==> config.mk <==
export PLATFORM = ihp-sg13g2
export DESIGN_NAME = alu_arbiter
export DESIGN_NICKNAME = d
export VERILOG_FILES = /design/src/rtl/alu_arbiter.sv
export SDC_FILE = /design/constraint.sdc
export NUM_CORES = 1
export LEC_CHECK = 0
export ABC_CLOCK_PERIOD_IN_PS = 1400
export BUFFER_PORTS_ARGS = -buffer_cell sg13g2_buf_2
export CAP_MARGIN = 20
export CORE_MARGIN = 20
export CORE_UTILIZATION = 30
export CTS_CLUSTER_DIAMETER = 50
export DETAILED_ROUTE_END_ITERATION = 16
export GPL_ROUTABILITY_DRIVEN = 0
export SYNTH_ARGS = -nofsm -noshare
export SYNTH_HDL_FRONTEND = slang
export SYNTH_SLANG_ARGS = --single-unit
export TNS_END_PERCENT = 20
==> constraint.sdc <==
create_clock -name CLK -period 1.4 [get_ports CLK]
set_input_delay 0.07 -clock CLK [delete_from_list [all_inputs] [get_ports CLK]]
set_output_delay 0.07 -clock CLK [all_outputs]
set_load 0.05 [all_outputs]
==> src/rtl/alu_arbiter.sv <==
// Round-robin arbiter that shares one combinational ALU between two requesters.
// Define ALU_ARB_STATS_EN to add saturating per-requester grant counters with a clear input.
module alu_arbiter #(
    parameter int unsigned DATA_W      = 8,
    parameter int unsigned EXEC_CYCLES = 1
`ifdef ALU_ARB_STATS_EN
    ,
    parameter int unsigned CNT_W       = 16
`endif
) (
    input  logic              CLK,
    input  logic              RESET,
    input  logic              REQ0_VALID,
    output logic              REQ0_READY,
    input  logic [2:0]        REQ0_SELECT,
    input  logic [DATA_W-1:0] REQ0_DATA1,
    input  logic [DATA_W-1:0] REQ0_DATA2,
    input  logic              REQ1_VALID,
    output logic              REQ1_READY,
    input  logic [2:0]        REQ1_SELECT,
    input  logic [DATA_W-1:0] REQ1_DATA1,
    input  logic [DATA_W-1:0] REQ1_DATA2,
    output logic [DATA_W-1:0] ALU_DATA1,
    output logic [DATA_W-1:0] ALU_DATA2,
    output logic [2:0]        ALU_SELECT,
    input  logic [DATA_W-1:0] ALU_RESULT,
    output logic              RESP_VALID,
    input  logic              RESP_READY,
    output logic              RESP_ID,
    output logic [DATA_W-1:0] RESP_RESULT,
    output logic              RESP_ERR
`ifdef ALU_ARB_STATS_EN
    ,
    input  logic              STATS_CLR,
    output logic [CNT_W-1:0]  GRANT_CNT0,
    output logic [CNT_W-1:0]  GRANT_CNT1
`endif
);

    localparam int unsigned CW = (EXEC_CYCLES > 1) ? $clog2(EXEC_CYCLES) : 1;
    localparam logic [CW-1:0] CNT_LOAD = CW'(EXEC_CYCLES - 1);

    typedef enum logic [1:0] {IDLE, EXEC, RESP} state_t;

    state_t              r_state;
    logic                r_prio;
    logic [CW-1:0]       r_cnt;
    logic [DATA_W-1:0]   r_alu_d1;
    logic [DATA_W-1:0]   r_alu_d2;
    logic [2:0]          r_alu_sel;
    logic                r_resp_valid;
    logic                r_resp_id;
    logic [DATA_W-1:0]   r_resp_result;
    logic                r_resp_err;

    logic                w_idle;
    logic                w_grant0;
    logic                w_grant1;
    logic                w_hs;
    logic [2:0]          w_sel;
    logic [DATA_W-1:0]   w_d1;
    logic [DATA_W-1:0]   w_d2;

    // PRIO only breaks ties; a lone valid requester always wins.
    assign w_idle   = (r_state == IDLE);
    assign w_grant0 = w_idle && REQ0_VALID && (!REQ1_VALID || !r_prio);
    assign w_grant1 = w_idle && REQ1_VALID && (!REQ0_VALID ||  r_prio);
    assign w_hs     = w_grant0 || w_grant1;
    assign w_sel    = w_grant1 ? REQ1_SELECT : REQ0_SELECT;
    assign w_d1     = w_grant1 ? REQ1_DATA1  : REQ0_DATA1;
    assign w_d2     = w_grant1 ? REQ1_DATA2  : REQ0_DATA2;

    assign REQ0_READY  = w_grant0;
    assign REQ1_READY  = w_grant1;
    assign ALU_DATA1   = r_alu_d1;
    assign ALU_DATA2   = r_alu_d2;
    assign ALU_SELECT  = r_alu_sel;
    assign RESP_VALID  = r_resp_valid;
    assign RESP_ID     = r_resp_id;
    assign RESP_RESULT = r_resp_result;
    assign RESP_ERR    = r_resp_err;

    always_ff @(posedge CLK) begin
        if (RESET) begin
            r_state       <= IDLE;
            r_prio        <= 1'b0;
            r_cnt         <= '0;
            r_alu_d1      <= '0;
            r_alu_d2      <= '0;
            r_alu_sel     <= '0;
            r_resp_valid  <= 1'b0;
            r_resp_id     <= 1'b0;
            r_resp_result <= '0;
            r_resp_err    <= 1'b0;
        end else begin
            case (r_state)
                IDLE: begin
                    if (w_hs) begin
                        r_alu_d1  <= w_d1;
                        r_alu_d2  <= w_d2;
                        r_alu_sel <= w_sel;
                        r_resp_id <= w_grant1;
                        r_prio    <= ~w_grant1;
                        // Unsupported opcodes skip the ALU and answer immediately.
                        if (w_sel[2]) begin
                            r_resp_result <= '0;
                            r_resp_err    <= 1'b1;
                            r_resp_valid  <= 1'b1;
                            r_state       <= RESP;
                        end else begin
                            r_cnt   <= CNT_LOAD;
                            r_state <= EXEC;
                        end
                    end
                end
                EXEC: begin
                    if (r_cnt == '0) begin
                        r_resp_result <= ALU_RESULT;
                        r_resp_err    <= 1'b0;
                        r_resp_valid  <= 1'b1;
                        r_state       <= RESP;
                    end else begin
                        r_cnt <= r_cnt - 1'b1;
                    end
                end
                RESP: begin
                    if (RESP_READY) begin
                        r_resp_valid <= 1'b0;
                        r_state      <= IDLE;
                    end
                end
                default: r_state <= IDLE;
            endcase
        end
    end

`ifdef ALU_ARB_STATS_EN
    logic [CNT_W-1:0] r_gcnt0;
    logic [CNT_W-1:0] r_gcnt1;

    assign GRANT_CNT0 = r_gcnt0;
    assign GRANT_CNT1 = r_gcnt1;

    // Clear wins over a same-cycle grant; counts saturate at all-ones.
    always_ff @(posedge CLK) begin
        if (RESET || STATS_CLR) begin
            r_gcnt0 <= '0;
            r_gcnt1 <= '0;
        end else begin
            if (w_grant0 && (r_gcnt0 != '1)) r_gcnt0 <= r_gcnt0 + 1'b1;
            if (w_grant1 && (r_gcnt1 != '1)) r_gcnt1 <= r_gcnt1 + 1'b1;
        end
    end
`endif

endmodule

==> results of run 1 <==
-- worst register-to-register path, stage delays in order (launching register included) --
cell	delay, ns
dfrbpq_1	0.23
nor2_2	0.10
and3_1	0.24
buf_1	0.21
a22oi_1	0.11
a21oi_1	0.09
-- logic make-up after synthesis --
kind of cell           Yosys count
muxes                            2
and+or+nand+nor                 50
DFF                             33
other                            1
buffers and inverters           14
AOI/OAI and AO/OA               51
-- sequential cells by signal, indices dropped and copies added, names as in the netlist --
name	cells
ALU_DATA1	8
ALU_DATA2	8
RESP_RESULT	8
ALU_SELECT	3
r_state	2
RESP_ERR	1
RESP_ID	1
RESP_VALID	1
r_prio	1
-- how the worst max path moves through the flow --
stage | startpoint | to | slack [ns] | depth (start not counted)
2_1_floorplan | r_state[0]$_SDFFE_PP0P_ | ALU_DATA1[0]$_SDFFE_PP0P_ | 0.47 | 6
3_3_place_gp | r_state[0]$_SDFFE_PP0P_ | ALU_DATA1[0]$_SDFFE_PP0P_ | 0.34 | 5
3_5_place_dp | r_state[0]$_SDFFE_PP0P_ | ALU_DATA1[2]$_SDFFE_PP0P_ | 0.28 | 5
4_1_cts | r_prio$_SDFFE_PP0P_ | REQ1_READY | 0.13 | 5
5_1_grt | r_prio$_SDFFE_PP0P_ | REQ1_READY | 0.04 | 5
6_report | r_prio$_SDFFE_PP0P_ | REQ1_READY | 0.16 | 5
-- layer usage --
metal   vias to the layer above  share of wire, %
Metal1                      788                 -
Metal2                      602                53
Metal3                       12                46
Metal4                        0              0.43
Metal5                        -                 0
-- power groups by stage --
stage | Sequential [mW] | Clock [mW] | Combinational (mW)
after floorplan | 1.57 | 0 | 0.208
after global placement | 1.44 | 0 | 0.489
after detailed placement | 1.45 | 0 | 0.493
after CTS | 1.43 | 0.500 | 0.496
after global routing | 1.44 | 0.534 | 0.533
final | 1.43 | 0.484 | 0.491
-- cell usage after synthesis (all sizes together), types with 2 or more instances --
cell,n,area (µm²)
o21ai,2,18.1
and2,9,81.6
buf,10,132
a21o,10,129
nand2,21,152
nor3,7,63.5
a221oi,2,29.0
nor2,7,58.1
nand3,2,18.1
mux2,2,36.3
dfrbpq,33,1620
a22oi,17,184
inv,4,21.8
a21oi,20,187
-- through the flow --
stage,area [µm²],hold WS [ns],setup WS (ns)
final,3900,0.0180,0.159
after global routing,3900,0.0100,0.0404
after CTS,3900,0.00927,0.126
after detailed placement,3730,0.245,0.280
after global placement,3730,0.243,0.335
after floorplan,3020,0.176,0.468
-- final cells by class --
type,count,area [µm²]
flip-flops and latches,33,1620
fillers,555,4810
multi-input cells,103,1010
clock buffers,9,131
inverters,4,21.8
tie cells,33,240
clock inverters,7,38.1
repair buffers,95,840
==> metrics.md, run 1 <==
| Metric | Value |
|---|---|
| Drt wl/cell | `24.5 µm` |
| CTS Sinks | `33` |
| Mapped Area | `0.00279 mm²` |
| Global route overflow | `0` |
| Max-Cap Viols | `0` |
| Setup_tns | `0 ns` |
| RSZ-0062 raised after global routing | `false` |
| Status | `finished, final reports clean` |
| Layout Area Growth over Synthesis | `39.8%` |
| Antenna Nets Post-Route | `0` |
| Clock tree skew after final layout | `0.00298 ns` |
| Slew Viols, Final | `0` |
| Most frequent cells in the layout | `buf_2 (83), dfrbpq_1 (33), tiehi (33)` |
| Leading cell type in the layout, fill and taps excluded | `buf_2` |
| Max Root-Sink Buffers | `2` |
| Static Leakage | `316 nW` |
| Peak supply drop | `7.19 mV` |
| Synth unique cells | `25` |
| Hold buffer count at CTS | `0` |
| Clock power share | `20.1%` |
| Detailed placement HPWL | `5.78 mm` |
| Worst Path Arrival | `1.17 ns` |
| Vias in the first global route | `1583` |
| Int Pwr | `1.82 mW` |
| Top_reg_cell synth | `dfrbpq_1` |
| Drt pass-1 iters | `4` |
| Combinational power share | `20.4%` |
| Nets | `330` |
| Register-to-Register Path Depth | `5` |
| Worst reg2reg path endpoint | `ALU_DATA1[2]$_SDFFE_PP0P_` |
| Mux share of post-synthesis cell area | `1.30%` |
| Hold crit path type | `in -> reg` |
| Largest family of logic cells by synthesized area | `compound AO/OA/AOI/OAI gates` |
| Starting Density | `32.0%` |
| CP max-delay cell | `dfrbpq_1` |
| H-Tree Depth | `3` |
| Cts bufs inserted | `9` |
| Die width | `136 µm` |
| Post-Layout Cell Count | `284` |
| Final Cycle Share | `88.7%` |
| Port bufs | `82` |
| Max incr delay on CP | `0.19 ns` |
| Flop2flop setup slack | `0.28 ns` |
| Share of power burned in registers | `59.5%` |
| Critical path class | `reg -> out` |
| Drt initial violations | `58` |
| Seq/Total Area, Yosys | `58.0%` |
| Post-synthesis simple-gate area fraction | `15.3%` |
| Final setup violation count | `0` |
| Die height | `136 µm` |
| GR Layer Usage Metal3 | `8.57%` |
| Rows | `24` |
| Worst setup SP type | `flop` |
| Max-fanout violation count | `0` |
| GRT Total Usage | `5.28%` |
| PD cells | `617 mW/mm²` |
| Metal2 usage | `13.1%` |
| Net Sw Power | `0.589 mW` |
| Via count | `1402` |
| Clock latency on the worst-skew pair | `0.22 ns` |
| Drt drc | `0` |
| Busiest layer in global routing | `Metal2` |
| Sw Ratio | `24.5%` |
| Antenna diode instance count | `0` |
| Post-Syn Instances | `151` |
| Min-delay src | `REQ1_DATA2[3]` |
| Metal4 Track Usage GR | `0%` |
| Share of layout cells above drive strength 1 | `34.5%` |
| Pin count of the biggest net entering global routing | `9` |
| Worst-path cell chain | `nand2b_2 > nand2_1 > nor2_2 > buf_1 > buf_2` |
| Placed Cells | `268` |
| Max-slew headroom at the worst pin | `90.4%` |
| Initial antenna violation count | `0` |
| Routed WL | `6.96 mm` |
| Metal3 Wirelength | `3.23 mm` |
| CTS tree | `done` |
| # Taps | `0` |
| Clock transition at the registers of the reported paths | `0.04 ns` |
| Register bit total from synthesis | `33` |
| Crit path max fanout | `8` |
| Crit end category | `output port` |
| Synth Area per Inst | `18.5 µm²` |
| Post_cts resized | `0` |
| IO Count | `83` |
| Full die area | `0.0186 mm²` |
| Tot Pwr | `2.41 mW` |
| Crit path max-delay family | `simple AND/OR/NAND/NOR gates` |
| WL Metal2 | `3.70 mm` |
| Core Util, Final | `44.8%` |
| Tmin final | `1.24 ns` |
| Hold Crit Endpoint | `ALU_DATA2[3]$_SDFFE_PP0P_` |
| Fmax | `0.806 GHz` |
| Hold Fails Final Rpt | `0` |
| Hold Path Cell Cnt | `3` |
| WP data required | `1.33 ns` |
| Buf+Inv Stages, Crit Path | `2` |
| Warnings, synthesis | `1` |
| Vias per cell | `4.94` |
| DR WL Metal4 | `30 µm` |
| XOR/XNOR Fraction of Synth Area | `0%` |
| Worst-margin pin slew | `0.240 ns` |
| Setup bufs post-CTS | `0` |
| R2r startpoint | `r_state[0]$_SDFFE_PP0P_` |
| First-pass GRT wire length | `10.4 mm` |
| Compound-Gate Fraction of Synth Area | `19.6%` |
| Core area | `0.00871 mm²` |
| Root Buffer | `buf_4` |
Note: power is estimated with default switching activity, not from simulation.
==> inputs of run 2 (changes only) <==
--- a/config.mk
+++ b/config.mk
@@ -8,6 +8,7 @@
 export ABC_CLOCK_PERIOD_IN_PS = 1400
 export BUFFER_PORTS_ARGS = -buffer_cell sg13g2_buf_2
 export CAP_MARGIN = 20
+export CORE_ASPECT_RATIO = 1.1
 export CORE_MARGIN = 20
 export CORE_UTILIZATION = 30
 export CTS_CLUSTER_DIAMETER = 50
==> run 2 against run 1 <==
Effect of this change: die area is essentially flat; routed wire length up 0.22%; global-route usage grew 0.12 points; clock-buffer cell count stayed put; register-to-register slack gained 0.03 ns; sequential share of layout area down 0.78 points; first-iteration DRC count rose by 12%; utilization fell by 0.67 points; via count grew 5.4%; clock power rose by 1%; critical path depth is 1 lower; design area increased by 1.9%; critical endpoint is now REQ0_READY.
==> metrics.md, run 2 (same netlist as run 1, synthesis figures left out) <==
| Metric | Value |
|---|---|
| DR WL Metal4 | `134 µm (+350%)` |
| PD cells | `608 mW/mm² (-1.5%)` |
| # Taps | `0 (unchanged)` |
| Placed Cells | `267 (-0.37%)` |
| Clock tree skew after final layout | `0.00517 ns (+0.00219 ns)` |
| Worst setup SP type | `flop` |
| Die height | `141 µm (+3.4%)` |
| Setup_tns | `0 ns (unchanged)` |
| Drt initial violations | `65 (+12%)` |
| Vias per cell | `5.13 (+4.0%)` |
| Antenna Nets Post-Route | `0 (unchanged)` |
| Die width | `132 µm (-3.3%)` |
| Starting Density | `31.0% (-1.1 points)` |
| Rows | `26 (+8.3%)` |
| Worst-path cell chain | `nor2_2 > and3_2 > buf_1 > buf_2` |
| Nets | `334 (+1.2%)` |
| Hold crit path type | `in -> reg` |
| Clock latency on the worst-skew pair | `0.22 ns (about the same)` |
| IO Count | `83 (unchanged)` |
| WP data required | `1.33 ns (about the same)` |
| Detailed placement HPWL | `5.68 mm (-1.7%)` |
| Tmin final | `1.23 ns (-0.0122 ns)` |
| Register-to-Register Path Depth | `5 (unchanged)` |
| Max-Cap Viols | `0 (unchanged)` |
| Peak supply drop | `5.39 mV (-25%)` |
| Port bufs | `82 (unchanged)` |
| Fmax | `0.814 GHz (+0.99%)` |
| Drt pass-1 iters | `4 (unchanged)` |
| Crit path max fanout | `8 (unchanged)` |
| Flop2flop setup slack | `0.31 ns (+0.03 ns)` |
| Final Cycle Share | `87.8% (-0.87 points)` |
| Final WS setup | `0.171 ns (+0.0122 ns)` |
| Static Leakage | `329 nW (+4.1%)` |
| CTS tree | `done` |
| CP max-delay cell | `dfrbpq_1` |
| DP Area | `0.00372 mm² (-0.24%)` |
| Max-fanout violation count | `0 (unchanged)` |
| Leading cell type in the layout, fill and taps excluded | `buf_2` |
| Crit end category | `output port` |
| Hold Crit Endpoint | `ALU_DATA1[3]$_SDFFE_PP0P_` |
| CTS Sinks | `33 (unchanged)` |
| Cts bufs inserted | `9 (unchanged)` |
| GRT Total Usage | `5.41% (+0.12 points)` |
| Hold Fails Final Rpt | `0 (unchanged)` |
| WL Metal2 | `3.88 mm (+4.9%)` |
| Setup bufs post-CTS | `0 (unchanged)` |
| Max incr delay on CP | `0.23 ns (+0.04 ns)` |
| Share of layout cells above drive strength 1 | `34.4% (-0.13 points)` |
| Critical path class | `reg -> out` |
| Initial antenna violation count | `0 (unchanged)` |
| Slew Viols, Final | `0 (unchanged)` |
| Via count | `1478 (+5.4%)` |
| Final hold slack | `0.0152 ns (-0.00281 ns)` |
| Max Root-Sink Buffers | `2 (unchanged)` |
| Final instance area | `0.00397 mm² (+1.9%)` |
| Core Util, Final | `44.1% (-0.67 points)` |
| Layout Area Growth over Synthesis | `42.4%` |
| Global route overflow | `0 (unchanged)` |
| Drt wl/cell | `24.2 µm (-1.2%)` |
| Full die area | `0.0186 mm² (about the same)` |
| Worst reg2reg path endpoint | `ALU_DATA2[0]$_SDFFE_PP0P_` |
| Core area | `0.00901 mm² (+3.5%)` |
| RSZ-0062 raised after global routing | `false` |
| Vias in the first global route | `1581 (-0.13%)` |
| First-pass GRT wire length | `10.5 mm (+1.0%)` |
| Final setup violation count | `0 (unchanged)` |
| Status | `finished, final reports clean` |
| Root Buffer | `buf_4` |
| Setup WS pre-CTS | `0.259 ns (-0.0209 ns)` |
| Metal3 Wirelength | `2.95 mm (-8.5%)` |
| H-Tree Depth | `3 (unchanged)` |
| Max-slew headroom at the worst pin | `84.9% (-5.6 points)` |
| Hold Path Cell Cnt | `3 (unchanged)` |
| Most frequent cells in the layout | `buf_2 (83), dfrbpq_1 (33), tiehi (33)` |
| Clock transition at the registers of the reported paths | `0.04 ns (about the same)` |
| Drt drc | `0 (unchanged)` |
| Post-Layout Cell Count | `288 (+1.4%)` |
| Antenna diode instance count | `0 (unchanged)` |
| Worst Path Arrival | `1.16 ns (about the same)` |
| Pin count of the biggest net entering global routing | `9 (unchanged)` |
| Min-delay src | `REQ1_DATA1[3]` |
| Worst-margin pin slew | `0.380 ns (+0.140 ns)` |
| Routed WL | `6.97 mm (+0.22%)` |
| Tot Pwr | `2.41 mW (+0.34%)` |
| R2r startpoint | `r_state[0]$_SDFFE_PP0P_` |
run 2: cell types whose count changed in the layout (fill, tap and decap cells not counted):
cell	delta
dlygate4sd3_1	+5
buf_1	-1
and3_2	+1
and3_1	-1
run 2: timing repair:
item / in CTS / in global routing
gates resized for setup: 0 / 2
endpoints found under the hold margin: 4 / 2
endpoints found under the setup margin: 0 / 2
hold buffers: 3 / 2
run 2: worst max-delay path, delay by kind of cell, from the launching register on:
kind,cells,cell delay (ns)
buffers and inverters,2,0.38
AND/OR/NAND/NOR,2,0.32
flip-flops,1,0.23
run 2: layer usage:
layer	vias up	global-route usage, %	share of wire (%)
Metal5	-	0	0.072
Metal2	647	14.6	56
Metal3	32	7.95	42
Metal4	2	0	1.9
Metal1	797	-	-
run 2: worst max path at each step:
stage                                 start  cells past startpoint                   endpoint
detailed placement  r_state[0]$_SDFFE_PP0P_                      5  ALU_DATA2[4]$_SDFFE_PP0P_
global placement    r_state[0]$_SDFFE_PP0P_                      5  ALU_DATA1[3]$_SDFFE_PP0P_
floorplan           r_state[0]$_SDFFE_PP0P_                      6  ALU_DATA1[0]$_SDFFE_PP0P_
finish              r_state[0]$_SDFFE_PP0P_                      4                 REQ0_READY
CTS                 r_state[0]$_SDFFE_PP0P_                      4                 REQ0_READY
global route            r_prio$_SDFFE_PP0P_                      5                 REQ1_READY
run 2: report_power, final:
part | switching, mW | internal [mW]
registers | 0.0337 | 1.40
clock network | 0.239 | 0.250
logic | 0.318 | 0.176
run 2: cell type report:
| type | count | area (µm²) |
|---|---|---|
| inverters | 4 | 21.8 |
| multi-input cells | 103 | 1010 |
| flip-flops and latches | 33 | 1620 |
| repair buffers | 99 | 914 |
| clock buffers | 9 | 131 |
| tie cells | 33 | 240 |
| clock inverters | 7 | 38.1 |
| fillers | 588 | 5040 |
==> inputs of run 3 (changes only) <==
--- a/config.mk
+++ b/config.mk
@@ -14,6 +14,7 @@
 export CTS_CLUSTER_DIAMETER = 50
 export DETAILED_ROUTE_END_ITERATION = 16
 export GPL_ROUTABILITY_DRIVEN = 0
+export MAX_ROUTING_LAYER = Metal4
 export SYNTH_ARGS = -nofsm -noshare
 export SYNTH_HDL_FRONTEND = slang
 export SYNTH_SLANG_ARGS = --single-unit
==> run 3 against run 2 <==
Effect of this change: global-route usage increased by 2.1 points; hold slack worse by 0.0042 ns; setup slack got worse by 0.0041 ns; clock skew about the same; critical path depth stayed put; maximum frequency decreased by 0.33%; total power about the same; via count down 1.4%.
==> metrics.md, run 3 (same netlist as run 1, synthesis figures left out) <==
| Metric | Value |
|---|---|
| Status | `finished, final reports clean` |
| Clock power share | `20.3% (about the same)` |
| CTS tree | `done` |
| Filler cells | `588 (unchanged)` |
| Net Sw Power | `0.593 mW (+0.40%)` |
| Most frequent cells in the layout | `buf_2 (83), dfrbpq_1 (33), tiehi (33)` |
| Final WS setup | `0.167 ns (-0.00406 ns)` |
| Starting Density | `31.0% (unchanged)` |
| Detailed placement HPWL | `5.68 mm (unchanged)` |
| PD cells | `608 mW/mm² (about the same)` |
| Leading cell type in the layout, fill and taps excluded | `buf_2` |
| Register-to-Register Path Depth | `5 (unchanged)` |
| Nets | `334 (unchanged)` |
| Worst setup SP type | `flop` |
| Int Pwr | `1.82 mW (about the same)` |
| Worst-margin pin slew | `0.392 ns (+0.0119 ns)` |
| Layout Area Growth over Synthesis | `42.4% (unchanged)` |
| Final hold slack | `0.0110 ns (-0.00423 ns)` |
| Clock latency on the worst-skew pair | `0.23 ns (about the same)` |
| Max Root-Sink Buffers | `2 (unchanged)` |
| Placed Cells | `267 (unchanged)` |
| Core area | `0.00901 mm² (unchanged)` |
| Hold Fails Final Rpt | `0 (unchanged)` |
| GRT Total Usage | `7.53% (+2.1 points)` |
| Pin count of the biggest net entering global routing | `9 (unchanged)` |
| Clock tree skew after final layout | `0.00473 ns (-0.000442 ns)` |
| Slew Viols, Final | `0 (unchanged)` |
| Port bufs | `82 (unchanged)` |
| Register area | `0.00162 mm² (unchanged)` |
| Rows | `26 (unchanged)` |
| Crit. Startpoint | `r_state[0]$_SDFFE_PP0P_` |
| Drt pass-1 iters | `4 (unchanged)` |
| Initial antenna violation count | `0 (unchanged)` |
| Setup WS pre-CTS | `0.259 ns (unchanged)` |
| Fmax | `0.811 GHz (-0.33%)` |
| Peak supply drop | `5.38 mV (-0.15%)` |
| Share of layout cells above drive strength 1 | `34.4% (unchanged)` |
| Max-fanout violation count | `0 (unchanged)` |
| Hold crit path type | `in -> reg` |
| H-Tree Depth | `3 (unchanged)` |
| Sw Ratio | `24.5% (+0.075 points)` |
| First-pass GRT wire length | `10.5 mm (+0.20%)` |
| Die height | `141 µm (unchanged)` |
| Multi-input gate area | `0.00101 mm² (unchanged)` |
| Tmin final | `1.23 ns (+0.00406 ns)` |
| WP data required | `1.33 ns (about the same)` |
| Crit end category | `output port` |
| Drt wl/cell | `24.2 µm (unchanged)` |
| Cts bufs inserted | `9 (unchanged)` |
| CTS Sinks | `33 (unchanged)` |
| Clock transition at the registers of the reported paths | `0.04 ns (about the same)` |
| Hold Path Cell Cnt | `3 (unchanged)` |
| Die width | `132 µm (unchanged)` |
| Antenna Nets Post-Route | `0 (unchanged)` |
| # Taps | `0 (unchanged)` |
| Tot Pwr | `2.42 mW (about the same)` |
| Global route overflow | `0 (unchanged)` |
| Share of power burned in registers | `59.2% (about the same)` |
| IO Count | `83 (unchanged)` |
| Final setup violation count | `0 (unchanged)` |
| Critical path class | `reg -> out` |
| Max-Cap Viols | `0 (unchanged)` |
| Max-slew headroom at the worst pin | `84.4% (-0.47 points)` |
| Drt initial violations | `62 (-4.6%)` |
| Combinational power share | `20.5% (about the same)` |
| Worst Path Arrival | `1.16 ns (about the same)` |
| Final Cycle Share | `88.1% (+0.29 points)` |
| Vias in the first global route | `1596 (+0.95%)` |
| Min-delay src | `REQ1_DATA1[3]` |
| Antenna diode instance count | `0 (unchanged)` |
| Post-Layout Cell Count | `288 (unchanged)` |
| Static Leakage | `329 nW (unchanged)` |
| Setup_tns | `0 ns (unchanged)` |
| Drt drc | `0 (unchanged)` |
| Vias per cell | `5.06 (-1.4%)` |
| Full die area | `0.0186 mm² (unchanged)` |
| Via count | `1457 (-1.4%)` |
| Crit path max fanout | `8 (unchanged)` |
| Root Buffer | `buf_4` |
| RSZ-0062 raised after global routing | `false` |
| Routed WL | `6.97 mm (unchanged)` |
| R2r startpoint | `r_state[0]$_SDFFE_PP0P_` |
[run 3: area by class of cell]
type	count	share of cell area [%]
Multi-Input combinational cell	103	25.4
Clock buffer	9	3.29
Clock inverter	7	0.959
Timing Repair Buffer	99	23.0
Tie cell	33	6.03
Inverter	4	0.548
Sequential cell	33	40.7
[run 3: per-layer routing]
layer	share of wire, %	GRT usage [%]	wire (µm)	vias up
Metal5	0	-	0	-
Metal4	1.2	0	81	0
Metal3	43	8.10	2970	19
Metal2	56	14.3	3930	643
Metal1	-	-	-	795
[run 3: path summary, 6_finish.rpt]
path	end	slack, ns
setup / recovery	REQ0_READY	0.17
hold / removal	ALU_DATA1[3]$_SDFFE_PP0P_	0.01
setup reg to reg	ALU_DATA2[0]$_SDFFE_PP0P_	0.31
hold reg to reg	RESP_ERR$_SDFFE_PP0P_	0.31
[run 3: repair_timing]
| action | CTS | global route |
|---|---|---|
| gates resized for setup | 0 | 2 |
| hold buffers | 3 | 2 |
| setup endpoints to repair | 0 | 2 |
| setup buffers | 0 | 0 |
| hold endpoints to repair | 4 | 2 |
[run 3: stage by stage]
stage | utilization, % | area [µm²]
5_1_grt | 44.1 | 3970
2_1_floorplan | - | 3020
3_3_place_gp | 41.3 | 3720
6_report | 44.1 | 3970
4_1_cts | 43.7 | 3940
3_5_place_dp | 41.3 | 3720
[run 3: power groups by stage]
| stage | combinational, mW | sequential (mW) | clock, mW |
|---|---|---|---|
| 4_1_cts | 0.496 | 1.43 | 0.516 |
| 6_report | 0.495 | 1.43 | 0.491 |
| 3_3_place_gp | 0.483 | 1.44 | 0 |
| 2_1_floorplan | 0.208 | 1.57 | 0 |
| 3_5_place_dp | 0.489 | 1.45 | 0 |
| 5_1_grt | 0.536 | 1.44 | 0.549 |
[run 3: critical path, stage by stage (launching register included)]
cell and delay [ns]:
dfrbpq_1 0.23, nor2_2 0.09, and3_2 0.23, buf_1 0.19, buf_2 0.19
